File: src/rtl/serial_transmit_pkg.sv
`default_nettype none
// ============================================================================
// Module      : serial_transmit_pkg
// Description : Shared line-level definitions for the serial transmit and
//               receive paths: FSM encodings, framing levels, width helper.
// Revision    : 1.0 - initial release
// ============================================================================
package serial_transmit_pkg;

    localparam logic [1:0] ST_IDLE  = 2'd0;
    localparam logic [1:0] ST_START = 2'd1;
    localparam logic [1:0] ST_DATA  = 2'd2;
    localparam logic [1:0] ST_STOP  = 2'd3;

    localparam logic START_BIT = 1'b0;
    localparam logic STOP_BIT  = 1'b1;

    // Counter width for a modulus of n, never narrower than one bit.
    function automatic int cnt_width(input int n);
        return (n > 1) ? $clog2(n) : 1;
    endfunction

endpackage
`default_nettype wire

File: src/rtl/serial_transmit_bit_timer.sv
`default_nettype none
// ============================================================================
// Module      : serial_transmit_bit_timer
// Description : Bit-period counter, 0..CLKS_PER_BIT-1, ticking on the last
//               count. tick_next flags that the coming cycle is the tick.
// Revision    : 1.0 - initial release
// ============================================================================
module serial_transmit_bit_timer
    import serial_transmit_pkg::*;
#(
    parameter int CLKS_PER_BIT = 16
) (
    input  logic clk,
    input  logic reset,
    input  logic restart,
    output logic tick,
    output logic tick_next
);

    localparam int             CNT_W = cnt_width(CLKS_PER_BIT);
    localparam logic [CNT_W-1:0] LAST  = CNT_W'(CLKS_PER_BIT - 1);

    logic [CNT_W-1:0] count_q;
    logic [CNT_W-1:0] count_d;

    always_comb begin
        count_d = count_q + CNT_W'(1);
        if (restart || tick) begin
            count_d = '0;
        end
    end

    always_ff @(posedge clk) begin
        if (reset) begin
            count_q <= '0;
        end else begin
            count_q <= count_d;
        end
    end

    assign tick      = (count_q == LAST);
    assign tick_next = (count_d == LAST);

endmodule
`default_nettype wire

File: src/rtl/serial_transmit.sv
`default_nettype none
// ============================================================================
// Module      : serial_transmit
// Description : UART-style transmitter, start/LSB-first data/stop framing,
//               one-entry holding register for gapless back-to-back frames.
// Revision    : 1.0 - initial release
// ============================================================================
module serial_transmit
    import serial_transmit_pkg::*;
#(
    parameter int CLKS_PER_BIT = 16,
    parameter int DATA_BITS    = 8
) (
    input  logic                 clk,
    input  logic                 reset,
    input  logic [DATA_BITS-1:0] data_in,
    input  logic                 load,
    output logic                 ready,
    output logic                 busy,
    output logic                 data_out,
    output logic                 charSent
);

    localparam int                   BIT_CNT_W = cnt_width(DATA_BITS);
    localparam logic [BIT_CNT_W-1:0] LAST_BIT  = BIT_CNT_W'(DATA_BITS - 1);

    logic [1:0]           state_q,     state_d;
    logic [BIT_CNT_W-1:0] bit_cnt_q,   bit_cnt_d;
    logic [DATA_BITS-1:0] shifter_q,   shifter_d;
    logic [DATA_BITS-1:0] hold_q,      hold_d;
    logic                 hold_full_q, hold_full_d;
    logic                 data_out_q,  data_out_d;
    logic                 ready_q,     ready_d;
    logic                 busy_q,      busy_d;
    logic                 char_sent_q, char_sent_d;

    logic w_accept;
    logic w_tick;
    logic w_tick_next;
    logic w_restart;

    assign w_accept  = load && ready_q;
    // Timer is held at zero while idle and re-zeroed on every state entry.
    assign w_restart = (state_q == ST_IDLE) || (state_d != state_q);

    serial_transmit_bit_timer #(
        .CLKS_PER_BIT (CLKS_PER_BIT)
    ) u_bit_timer (
        .clk       (clk),
        .reset     (reset),
        .restart   (w_restart),
        .tick      (w_tick),
        .tick_next (w_tick_next)
    );

    always_ff @(posedge clk) begin
        if (reset) begin
            state_q     <= ST_IDLE;
            bit_cnt_q   <= '0;
            shifter_q   <= '0;
            hold_q      <= '0;
            hold_full_q <= 1'b0;
            data_out_q  <= STOP_BIT;
            ready_q     <= 1'b1;
            busy_q      <= 1'b0;
            char_sent_q <= 1'b0;
        end else begin
            state_q     <= state_d;
            bit_cnt_q   <= bit_cnt_d;
            shifter_q   <= shifter_d;
            hold_q      <= hold_d;
            hold_full_q <= hold_full_d;
            data_out_q  <= data_out_d;
            ready_q     <= ready_d;
            busy_q      <= busy_d;
            char_sent_q <= char_sent_d;
        end
    end

    always_comb begin
        state_d     = state_q;
        bit_cnt_d   = bit_cnt_q;
        shifter_d   = shifter_q;
        hold_d      = hold_q;
        hold_full_d = hold_full_q;

        if (w_accept && (state_q != ST_IDLE)) begin
            hold_d      = data_in;
            hold_full_d = 1'b1;
        end

        case (state_q)
            ST_IDLE: begin
                if (w_accept) begin
                    shifter_d = data_in;
                    state_d   = ST_START;
                end
            end
            ST_START: begin
                if (w_tick) begin
                    bit_cnt_d = '0;
                    state_d   = ST_DATA;
                end
            end
            ST_DATA: begin
                if (w_tick) begin
                    shifter_d = shifter_q >> 1;
                    if (bit_cnt_q == LAST_BIT) begin
                        state_d = ST_STOP;
                    end else begin
                        bit_cnt_d = bit_cnt_q + BIT_CNT_W'(1);
                    end
                end
            end
            ST_STOP: begin
                if (w_tick) begin
                    // A load landing on the final stop cycle with holding empty
                    // starts the next frame directly rather than being stranded.
                    if (hold_full_q) begin
                        shifter_d   = hold_q;
                        hold_full_d = 1'b0;
                        state_d     = ST_START;
                    end else if (w_accept) begin
                        shifter_d   = data_in;
                        hold_full_d = 1'b0;
                        state_d     = ST_START;
                    end else begin
                        state_d = ST_IDLE;
                    end
                end
            end
            default: begin
                state_d = ST_IDLE;
            end
        endcase
    end

    always_comb begin
        busy_d      = (state_d != ST_IDLE);
        ready_d     = !hold_full_d;
        char_sent_d = (state_q == ST_STOP) && w_tick_next;
        case (state_d)
            ST_START: data_out_d = START_BIT;
            ST_DATA:  data_out_d = shifter_d[0];
            default:  data_out_d = STOP_BIT;
        endcase
    end

    assign ready    = ready_q;
    assign busy     = busy_q;
    assign data_out = data_out_q;
    assign charSent = char_sent_q;

endmodule
`default_nettype wire

File: config.mk
export PLATFORM = ihp-sg13g2
export DESIGN_NAME = serial_transmit
export DESIGN_NICKNAME = d
export VERILOG_FILES = /design/src/rtl/serial_transmit_pkg.sv /design/src/rtl/serial_transmit_bit_timer.sv /design/src/rtl/serial_transmit.sv
export SDC_FILE = /design/constraint.sdc
export NUM_CORES = 1
export LEC_CHECK = 0
export BUFFER_PORTS_ARGS = -buffer_cell sg13g2_buf_4
export CAP_MARGIN = 20
export CORE_MARGIN = 20
export CORE_UTILIZATION = 65
export CTS_BUF_LIST = sg13g2_buf_8
export DETAILED_ROUTE_END_ITERATION = 12
export PLACE_DENSITY = 0.88
export SLEW_MARGIN = 10
export SYNTH_ARGS = -nofsm -noshare
export SYNTH_HDL_FRONTEND = slang
export SYNTH_HIERARCHICAL = 1
export SYNTH_SLANG_ARGS = --single-unit
File: constraint.sdc
create_clock -name clk -period 2.7 [get_ports clk]
set_input_delay 0.27 -clock clk [delete_from_list [all_inputs] [get_ports clk]]
set_output_delay 0.27 -clock clk [all_outputs]
set_load 0.01 [all_outputs]
* Word level (Yosys, flattened, before mapping)
Index checks and enable logic that the tools add are counted.
** Word-level totals
- Word-level logic and storage cells :: 63
- Output and inout port bits :: 4
- Bits in registers :: 30
- Bits of input ports :: 11
** Operators by class
- Add/subtract/negate cells :: 2
- Reduce and logical (&&, ||, !) cells :: 13
- Muxes and demuxes :: 24
- Equality and inequality tests :: 13
** Operators with widths (number)
- two-way mux 8 bit :: 4
- case mux 8 bit (3 select lines) :: 1
- two-way mux 2 bit :: 5
- two-way mux 3 bit :: 3
- equality test 4 bit, second input constant :: 2
- case mux 2 bit (4 select lines) :: 1
- two-way mux 1 bit :: 7
- equality test 2 bit, second input constant :: 3
- inequality test 2 x 1 -> 1 bit, second input constant :: 3
- case mux 3 bit (2 select lines) :: 1
- nonzero test 2 bit :: 3
- adder 4 x 1 -> 4 bit, second input constant :: 1
- equality test 2 x 1 -> 1 bit, second input constant :: 2
- two-way mux 4 bit :: 1
- AND reduction 4 bit :: 1
- adder 3 x 1 -> 3 bit, second input constant :: 1
- equality test 3 bit, second input constant :: 1
- logical AND 1 bit :: 3
- AND reduction 3 bit :: 1
- nonzero test 3 bit :: 1
- zero test 2 bit :: 1
- logical OR 1 bit :: 2
- inequality test 2 bit :: 1
- inequality test 2 bit, second input constant :: 1
- other kinds (2) :: 2

* Depth between registers and ports, before layout
Gate-level depths: netlist (run 1).
- Depth after elaboration :: 11
- Gate-level depth with buffers :: 8
- Gate-level depth less buffers :: 7

* Hierarchy
The synthesis (run 1) kept the hierarchy.
** Modules (own cells, without submodules)
- serial_transmit :: area an instance 2654.3 sq um, seq. area each 1273.7 sq um, cells each 175, times used 1
- serial_transmit_bit_timer :: area an instance 342.9 sq um, seq. area each 196.0 sq um, cells each 17, times used 1

* Worst setup path after synthesis (run 1)
OpenSTA, ideal clock, no wires.
- Kind :: register to register
- From :: register state_q[0]
- To :: register char_sent_q, in the netlist charSent
- Path slack :: 1.585 ns
- Stages on the path, launching flop included :: 9
- Data arrival time :: 0.984 ns
- Period minus slack after synthesis :: 1.115 ns
- Required time :: 2.570 ns
- Library setup time :: 0.130 ns
- Path buffers :: 2
- Path through :: dfrbpq_1 buf_2 buf_2 o21ai_1 nand2b_1 nor2_1 and4_1 inv_1 nor3_1
** On the way
- Word-level cells in the longest chain between the ends :: 9
- Elaborated cells on any way between the ends :: 16
- Those cells by class :: eq/ne: 5; mux: 7; reduce/logical: 4
** Ends and longest elaborated chain
- start, declared :: RTL line serial_transmit.sv:27 : logic [1:0] state_q, state_d;
- start signal, assigned :: RTL line serial_transmit.sv:68 : state_q <= state_d;
- two-way mux 2 bit :: RTL line serial_transmit.sv:108 : if (bit_cnt_q == LAST_BIT) begin
- two-way mux 2 bit :: RTL line serial_transmit.sv:106 : if (w_tick) begin
- case mux 2 bit (4 select lines) :: RTL line serial_transmit.sv:92 : case (state_q)
- inequality test 2 bit :: RTL line serial_transmit.sv:44 : assign w_restart = (state_q == ST_IDLE) || (state_d != state_q);
- logical OR 1 bit (*) :: RTL line serial_transmit.sv:44
- named net w_restart :: RTL line serial_transmit.sv:40 : logic w_restart;
- logical OR 1 bit (*) :: RTL line serial_transmit_bit_timer.sv:28 : if (restart || tick) begin
- two-way mux 4 bit (*) :: RTL line serial_transmit_bit_timer.sv:28
- equality test 4 bit (*) :: RTL line serial_transmit_bit_timer.sv:42 : assign tick_next = (count_d == LAST);
- named net w_tick_next :: RTL line serial_transmit.sv:39 : logic w_tick_next;
- logical AND 1 bit (*) :: RTL line serial_transmit.sv:141 : char_sent_d = (state_q == ST_STOP) && w_tick_next;
- end signal, assigned :: RTL line serial_transmit.sv:76 : char_sent_q <= char_sent_d;
- end, declared :: RTL line serial_transmit.sv:35 : logic char_sent_q, char_sent_d;
The timed path passes the listed nets; every way through them passes the cells marked *.
A chain may end at the register's enable or synchronous reset.

* Final worst setup path (run 1)
- From :: register u_bit_timer.count_q[0]
- To :: register shifter_q[6]
** On the way
- Word-level cells in the longest chain between the ends :: 3
- Elaborated cells on any way between the ends :: 4
- Those cells by class :: eq/ne: 3; reduce/logical: 1
** Ends and longest elaborated chain
- start, declared :: RTL line serial_transmit_bit_timer.sv:23 : logic [CNT_W-1:0] count_q;
- start signal, assigned :: RTL line serial_transmit_bit_timer.sv:37 : count_q <= count_d;
- equality test 4 bit (*) :: RTL line serial_transmit_bit_timer.sv:41 : assign tick = (count_q == LAST);
- named net w_tick :: RTL line serial_transmit.sv:38 : logic w_tick;
- inequality test 2 x 1 -> 1 bit (no line)
- AND reduction 3 bit (no line) (*)
- end signal, assigned :: RTL line serial_transmit.sv:70 : shifter_q <= shifter_d;
- end, declared :: RTL line serial_transmit.sv:29 : logic [DATA_BITS-1:0] shifter_q, shifter_d;
Marks and branches as above.

==> summary by stage, run 1 <==
Synthesis
The post-synthesis cell count is 192. The register bit total from synthesis is 30. Ranked by instance count, the synthesized netlist is headed by dfrbpq_1 (30), nand2_1 (30), a21oi_1 (22), o21ai_1 (19), inv_1 (11). By area the synthesized netlist is led by dfrbpq_1 (49%), nand2_1 (7.3%), a21oi_1 (6.7%), o21ai_1 (5.8%), a221oi_1 (4.4%). The post-synthesis cell area is 3000 µm². The number of warnings reported in the yosys synthesis log is 4. After synthesis, the mean cell area works out to 15.6 µm².

The prevailing post-synth register cell is dfrbpq_1. The share of synthesized area in the top cell type comes to 0.490. The sequential-to-total area share from yosys stat is 0.490. The distinct cell type count after synthesis is 29. The library cell with the largest summed area after synthesis is dfrbpq_1.

Setup path
The critical path's top delay family is compound AO/OA/AOI/OAI gates. The number of buffers and inverters on the critical path is 1. The most prevalent standard cell on the critical path is a21oi_1. The critical path starts at u_bit_timer/count_q[0]$_SDFF_PP0_. The signal on the critical path passes through and4_1, buf_1, nand2_1, a21oi_1, a21oi_1, o21ai_1, a221oi_1. The reg-to-reg startpoint is u_bit_timer/count_q[0]$_SDFF_PP0_. The minimum setup slack among reg-to-reg paths is between 1 and 1.5 ns. Counting cells, the worst reg-to-reg path comes to 7.

The largest individual stage delay along the critical path comes from the cell dfrbpq_1. At the worst endpoint, the required time is roughly 2.7 ns. At the worst endpoint, the arrival time is around 1.4 ns.

The reg-to-reg critical path endpoint is shifter_q[6]$_SDFFE_PP0P_. The kind of start point of the critical path is a flop. The worst setup path is captured at a flop. The critical path in this run is classified as reg2reg. Along the worst path, the maximum fanout reaches 8. The longest individual stage delay on the worst path is between 0.2 and 0.25 ns. The number of cells on the critical path is 7. The endpoint of the most critical setup path is shifter_q[6]$_SDFFE_PP0P_.

Hold path
The worst min-delay path startpoint is reset. The min-delay analysis places its worst path in the category in2reg.

Power and ir drop
The power per cell area is 302 nW/µm². The maximum VDD drop is 3.08 mV. The static leakage power is 69.3 nW.

Clock network
In this run the deepest clock path goes through 2 buffers. The total of hold buffers inserted after clock tree synthesis is 0. The cell at the root of the clock tree is buf_8. The level count of the clock H-tree is 3. The clock edge transition at the registers on the reported setup and hold paths is 0.02 ns. At the later pin of the worst-skew pair, clock insertion delay measures 0.16 ns. The number of gates resized after CTS is 0. The clock buffer count from CTS is 9. The post-CTS setup repair buffer count is 0. The clock drives 30 sinks.

The clock tree from TritonCTS is done.

GRT
The number of antenna violations at the first check in global routing is 0. In this run the most used layer during global routing was Metal2. The Metal4 track utilization from global routing is 0.00687. Summed over all layers, the global routing overflow is 0. The total global routing track utilization is 0.0756. The number of global-route vias before repair was around 1600.

For this run, global-route usage on Metal3 was measured as 0.108. The first-pass GRT wire length is 9260 µm. The Metal2 track utilization from global routing is 0.201. Entering global routing, the biggest net connects 9 pins.

Timing
The setup violation total in the final timing report is 0. The worst clock skew is 0.00259 ns. The total count of hold-check failures in the final report was 0. For the pin with the worst max-slew slack, the measured transition is 0.321 ns. The accumulated negative setup slack is 0 ns.

The worst-case hold slack is around 0.27 ns. For the finished layout, the period the worst path requires is roughly 1.4 ns. Headroom to the max-slew limit came out at 0.872.

Static timing analysis puts the maximum clock frequency at roughly 0.73 GHz. The max-fanout violation count is 0. Setup repair after global routing left no endpoint under its margin. Of the available clock period, the critical path in the final layout requires 0.507. The final count of pins violating max slew is 0.

Run
The number of max-cap violations is 0.

Placement
The routability-driven placement congestion ratio is approximately 0.5. The detailed-placement wirelength estimate is 4160 µm. The number of I/O port buffers is 14.

Drt
The first detailed-routing pass took 4 iterations. The number of routed nets with antenna violations is 0. The number of design rule violations left after detail routing is 0. Dividing the detail-routed via count by the number of cells gives between 6 and 7. The first routing iteration left 201 violations. The routed layout has 1552 vias. Summed over all layers, the routed wires come to approximately 5500 µm.

The detail-routed net length per standard cell is 22.3 µm.

Die
The floorplan step defined a core boundary enclosing 4350 µm². The floorplan step defined a die boundary enclosing 11600 µm². The die boundary height is 108 µm. The boundary pin count is 15. After floorplanning, the core was divided into 17 placement rows.

The starting density of the core is 0.689. During tapcell insertion the tool placed 0 well taps. From left edge to right edge, the die measures approximately 110 µm.

Outcome
The flow ran to the end, and the final reports show no timing, DRC or antenna violations.

Cells and area
The layout filler cell count is between 150 and 200. Relative to the synthesized area, the layout overhead comes to 20.2%. The net count of the finished layout is approximately 260. The number of antenna diodes is 0. The ratio of cells with drive above 1 in the final layout is 0.113.
[worst register-to-register path, stage delays in order (launching register included)]
cell and delay (ns):
dfrbpq_1 0.23, and4_1 0.22, buf_1 0.19, nand2_1 0.13, a21oi_1 0.21, a21oi_1 0.09, o21ai_1 0.07, a221oi_1 0.10
[cell type report]
| cell class | count | area [µm²] | share of cell area |
|---|---|---|---|
| flip-flops and latches | 30 | 1470 | 0.408 |
| inverters | 11 | 59.9 | 0.0166 |
| clock inverters | 2 | 10.9 | 0.00302 |
| tie cells | 30 | 218 | 0.0604 |
| repair buffers | 26 | 290 | 0.0806 |
| multi-input cells | 139 | 1340 | 0.373 |
| clock buffers | 9 | 212 | 0.0589 |
[registers in the layout, summed over array words and instances, names as in the netlist]
name                 cells
state_q                  2
data_out                 1
ready                    1
busy                     1
hold_full_q              1
u_bit_timer/count_q      4
bit_cnt_q                3
hold_q                   8
charSent                 1
shifter_q                8
[worst min-delay path by stage]
stage                                                    to  cells past startpoint
after floorplan                      hold_q[6]$_SDFFE_PP0P_                      2
after global placement               hold_q[3]$_SDFFE_PP0P_                      2
after detailed placement             hold_q[5]$_SDFFE_PP0P_                      2
after CTS                 u_bit_timer/count_q[3]$_SDFF_PP0_                      2
after global routing                shifter_q[0]$_SDFF_PP0_                      2
final                               shifter_q[0]$_SDFF_PP0_                      2
[cell usage in the layout, fill, tap and decap left out]
| master | netlist | routed |
|---|---|---|
| dfrbpq_1 | 30 | 30 |
| nand3b_1 | 1 | 1 |
| nand2_1 | 30 | 30 |
| inv_1 | 11 | 13 |
| xnor2_1 | 2 | 2 |
| and4_1 | 3 | 3 |
| buf_1 | 5 | 12 |
| nand2b_1 | 4 | 4 |
| buf_8 | 2 | 9 |
| and2_2 | 1 | 1 |
| and3_1 | 3 | 3 |
| a22oi_1 | 4 | 4 |
| nor2b_1 | 1 | 1 |
| o21ai_1 | 19 | 19 |
| xor2_1 | 2 | 2 |
| nor3_2 | 1 | 1 |
| a221oi_1 | 9 | 9 |
| nor3_1 | 7 | 7 |
| nor2_1 | 8 | 8 |
| a21oi_1 | 22 | 22 |
| or3_1 | 1 | 1 |
| nand3_1 | 9 | 9 |
| mux2_1 | 1 | 1 |
| nor2_2 | 2 | 2 |
| buf_4 | 0 | 14 |
| a21o_1 | 4 | 4 |
| and2_1 | 4 | 4 |
| tiehi | 2 | 30 |
| nand2_2 | 1 | 1 |
[cells by family (layout without fill, tap and decap cells)]
kind of cell,Yosys count,count (layout),synth area share
AND/OR/NAND/NOR,76,76,0.223
XOR/XNOR,4,4,0.0194
flip-flops,30,30,0.490
AO/OA/AOI/OAI,58,58,0.199
other,2,30,0.00484
multiplexers,1,1,0.00605
buffers and inverters,21,48,0.0569
[power by group]
group          switching, W  internal (W)
Combinational     0.0000506     0.0000318
Clock              0.000122      0.000246
Sequential       0.00000961      0.000628
Total              0.000183      0.000905
[per-stage QoR]
| stage | instance area [µm²] | std cells | power [W] | util | worst slack, ns |
|---|---|---|---|---|---|
| 6_report | 3600 | 247 | 0.00109 | 0.829 | 1.33 |
| 5_1_grt | 3600 | 247 | 0.00112 | 0.829 | 1.24 |
| 4_1_cts | 3600 | 247 | 0.00109 | 0.829 | 1.36 |
| 3_3_place_gp | 3380 | 236 | 0.000716 | 0.777 | 1.46 |
| 3_5_place_dp | 3380 | 236 | 0.000721 | 0.777 | 1.37 |
| 2_1_floorplan | 3200 | 220 | 0.000690 | - | 1.59 |
[per-layer routing]
layer	wire, µm	part of all wire
Metal5	4	0.00072
Metal4	491	0.089
Metal3	2290	0.41
Metal2	2740	0.50
Power figures use the tool's default switching activity.
==> run 2: changes to the inputs <==
--- a/config.mk
+++ b/config.mk
@@ -8,10 +8,10 @@
 export BUFFER_PORTS_ARGS = -buffer_cell sg13g2_buf_4
 export CAP_MARGIN = 20
 export CORE_MARGIN = 20
-export CORE_UTILIZATION = 65
+export CORE_UTILIZATION = 60
 export CTS_BUF_LIST = sg13g2_buf_8
 export DETAILED_ROUTE_END_ITERATION = 12
-export PLACE_DENSITY = 0.88
+export PLACE_DENSITY = 0.82
 export SLEW_MARGIN = 10
 export SYNTH_ARGS = -nofsm -noshare
 export SYNTH_HDL_FRONTEND = slang
==> constraint.sdc (replaced) <==
create_clock -name clk -period 1.4 [get_ports clk]
set_input_delay 0.14 -clock clk [delete_from_list [all_inputs] [get_ports clk]]
set_output_delay 0.14 -clock clk [all_outputs]
set_load 0.01 [all_outputs]
==> run 2 against run 1 <==
Hold slack worse by 0.13 ns. Clock-buffer cell count stayed put. Flip-flop and latch count stayed put. Clock skew is 0.0012 ns lower. Power is 92% higher. Critical endpoint is now charSent$_SDFF_PP0_. Largest cell class unchanged.
==> summary by stage, run 2 (synthesis gave the netlist of run 1 again) <==
Drt
After detailed routing, the number of vias per cell comes to 5.91. The number of routed nets with antenna violations is 0. For this run, design rule violations remaining after detail routing come to 0.

The detailed router finished its first iteration with 69 violations. The final wirelength is 5150 µm. Summing over every cut layer, the via total after detailed routing is ~1500.

Dividing the detail-routed wire length by the instance count gives 20.8 µm. For this run, the detailed router's first-pass iteration total came to 4.

Setup path
Tracing the worst setup path back leads to its startpoint at u_bit_timer/count_q[0]$_SDFF_PP0_. Setup slack on the worst reg-to-reg path comes out at 0.15 ns. Along the worst path, the maximum fanout reaches 8. The endpoint of the most critical setup path is charSent$_SDFF_PP0_.

The cell count of the worst reg-to-reg path is 8. The reg-to-reg critical path endpoint is charSent$_SDFF_PP0_. The worst register-to-register path begins at u_bit_timer/count_q[0]$_SDFF_PP0_. The data arrival at the endpoint of the critical path is 1.28 ns. The kind of start point of the critical path is a flop. The worst endpoint required time is 1.43 ns.

The worst setup path is of the reg2reg kind. The critical path endpoint category is a flop.

Clock network
After clock tree synthesis, the clock-pin slew on the worst setup and hold paths is approximately 0.02 ns. Buffers inserted to repair hold after CTS numbered 0. The cell at the root of the clock tree is buf_8. The clock buffer count from CTS is 9. The clock passes through at most 2 buffers. Buffers added to address setup during post-CTS repair amount to 0. The level count of the clock H-tree is 3. The number of gates resized after CTS is 0. The insertion delay to the later sink of the worst-skew pair is 0.17 ns.

The clock tree from TritonCTS is done. Clock tree synthesis found a total of 30 sinks.

Cells and area
The sequential cells in the finished layout cover a total of 1470 µm². The top cell types in the final layout, fill and taps aside, are nand2_1 (30), dfrbpq_1 (30), tiehi (30). Counting the fill cells in the layout gives 185. In the final layout, the share of cells above drive strength 1 is 0.117.

The core utilization of the finished layout is 0.801. In the final layout, the registers with the most flip-flops are hold_q: 8 flops, shifter_q: 8 flops, u_bit_timer/count_q: 4 flops. The combined area of the multi-input logic cells is between 1000 and 1500 µm².

The number of antenna diodes in the final layout is 0. The net count of the finished layout is around 260. Relative to the synthesized area, the layout overhead comes to 20.3%.

Die
The area of the die is between 10000 and 15000 µm². The die boundary height is between 100 and 150 µm. The number of standard-cell rows in the floorplan is 17. For this design the top-level I/O count stands at 15. The core footprint is 4500 µm². During tapcell insertion the tool placed 0 well taps. In this run the horizontal extent of the chip is 111 µm. For this configuration, the core starts out at a cell density of 0.666.

Timing
The total count of hold-check failures in the final report is 0. The fmax is 0.800 GHz. The minimum period implied by the final worst setup slack is 1.25 ns. The clock arrives with ~0.0013 ns of skew. The max-fanout violation count is 0. Setup violations remaining at the end of the flow were counted as 0. The final count of pins violating max slew came to 0. In this run the tightest slew margin relative to its limit is 0.880. The accumulated negative setup slack is 0 ns. At the pin with the least slew margin, the transition time is 0.300 ns.

In the finished design, the share of the clock period the worst path needs comes to 0.892. Setup repair after global routing left no endpoint under its margin.

GRT
The number of global-route vias before repair is between 1500 and 2000. The total global routing track utilization is 0.0626. The largest net degree at the start of global routing is 9. The first-pass GRT wire length is 8470 µm. The total congestion overflow after global routing is 0. The number of antenna violations at the first check in global routing is 0.

Power and ir drop
The total power draw is around 0.0021 W. IR analysis of the VDD net gives a maximum drop of between 5 and 6 mV. For this design the static power due to leakage is 77.7 nW. The power per cell area is 580 nW/µm².

Hold path
In this run the worst hold path is classified as in2reg.

Run
The number of max-cap violations is 0.

Placement
The routability-driven placement congestion ratio is 0.499. Buffers placed on the I/O ports in this run total 14. The detailed-placement wirelength estimate is 4090 µm.

Outcome
The run finished with clean final reports.
==> run 2: cell types whose count changed in the layout (fill, tap and decap cells not counted) <==
cell	delta
buf_1	-1
buf_2	+1
==> run 2: worst min path at each step <==
stage / startpoint / endpoint / cells after the start
2_1_floorplan: reset / u_bit_timer/count_q[0]$_SDFF_PP0_ / 1
3_5_place_dp: hold_q[1]$_SDFFE_PP0P_ / hold_q[1]$_SDFFE_PP0P_ / 2
3_3_place_gp: hold_q[1]$_SDFFE_PP0P_ / hold_q[1]$_SDFFE_PP0P_ / 2
5_1_grt: reset / u_bit_timer/count_q[3]$_SDFF_PP0_ / 2
4_1_cts: reset / u_bit_timer/count_q[3]$_SDFF_PP0_ / 2
6_report: reset / u_bit_timer/count_q[3]$_SDFF_PP0_ / 2
==> run 2: metrics by stage <==
| step | hold WS, ns | setup slack (ns) | cell area [µm²] | std cells |
|---|---|---|---|---|
| after CTS | 0.131 | 0.154 | 3610 | 247 |
| final | 0.140 | 0.151 | 3610 | 247 |
| after global placement | 0.287 | 0.234 | 3380 | 236 |
| after detailed placement | 0.291 | 0.165 | 3380 | 236 |
| after floorplan | 0.195 | 0.285 | 3200 | 220 |
| after global routing | 0.135 | 0.0306 | 3610 | 247 |
==> run 2: layer usage <==
metal   wire (µm)  GRT usage
Metal2       2720      0.161
Metal3       2270     0.0970
Metal4        159   0.000783
Metal5          0          0
==> run 2: cell type report <==
cell class / instances / area share
clock buffers: 9 / 0.0589
clock inverters: 2 / 0.00302
inverters: 11 / 0.0166
multi-input cells: 139 / 0.372
flip-flops and latches: 30 / 0.408
tie cells: 30 / 0.0604
repair buffers: 26 / 0.0810
==> run 2: where the power goes <==
group	switching, W	total, W	internal (W)
logic	0.0000924	0.000154	0.0000619
clock network	0.000232	0.000706	0.000474
registers	0.0000188	0.00123	0.00121
total	0.000343	0.00209	0.00175
==> run 2: critical path, stage by stage, from the launching register on <==
cell      delay (ns)
dfrbpq_1        0.22
and4_1          0.15
buf_1           0.15
o21ai_1         0.06
nand2b_1        0.16
nor2_1          0.09
and4_1          0.17
inv_1           0.03
nor3_1          0.08
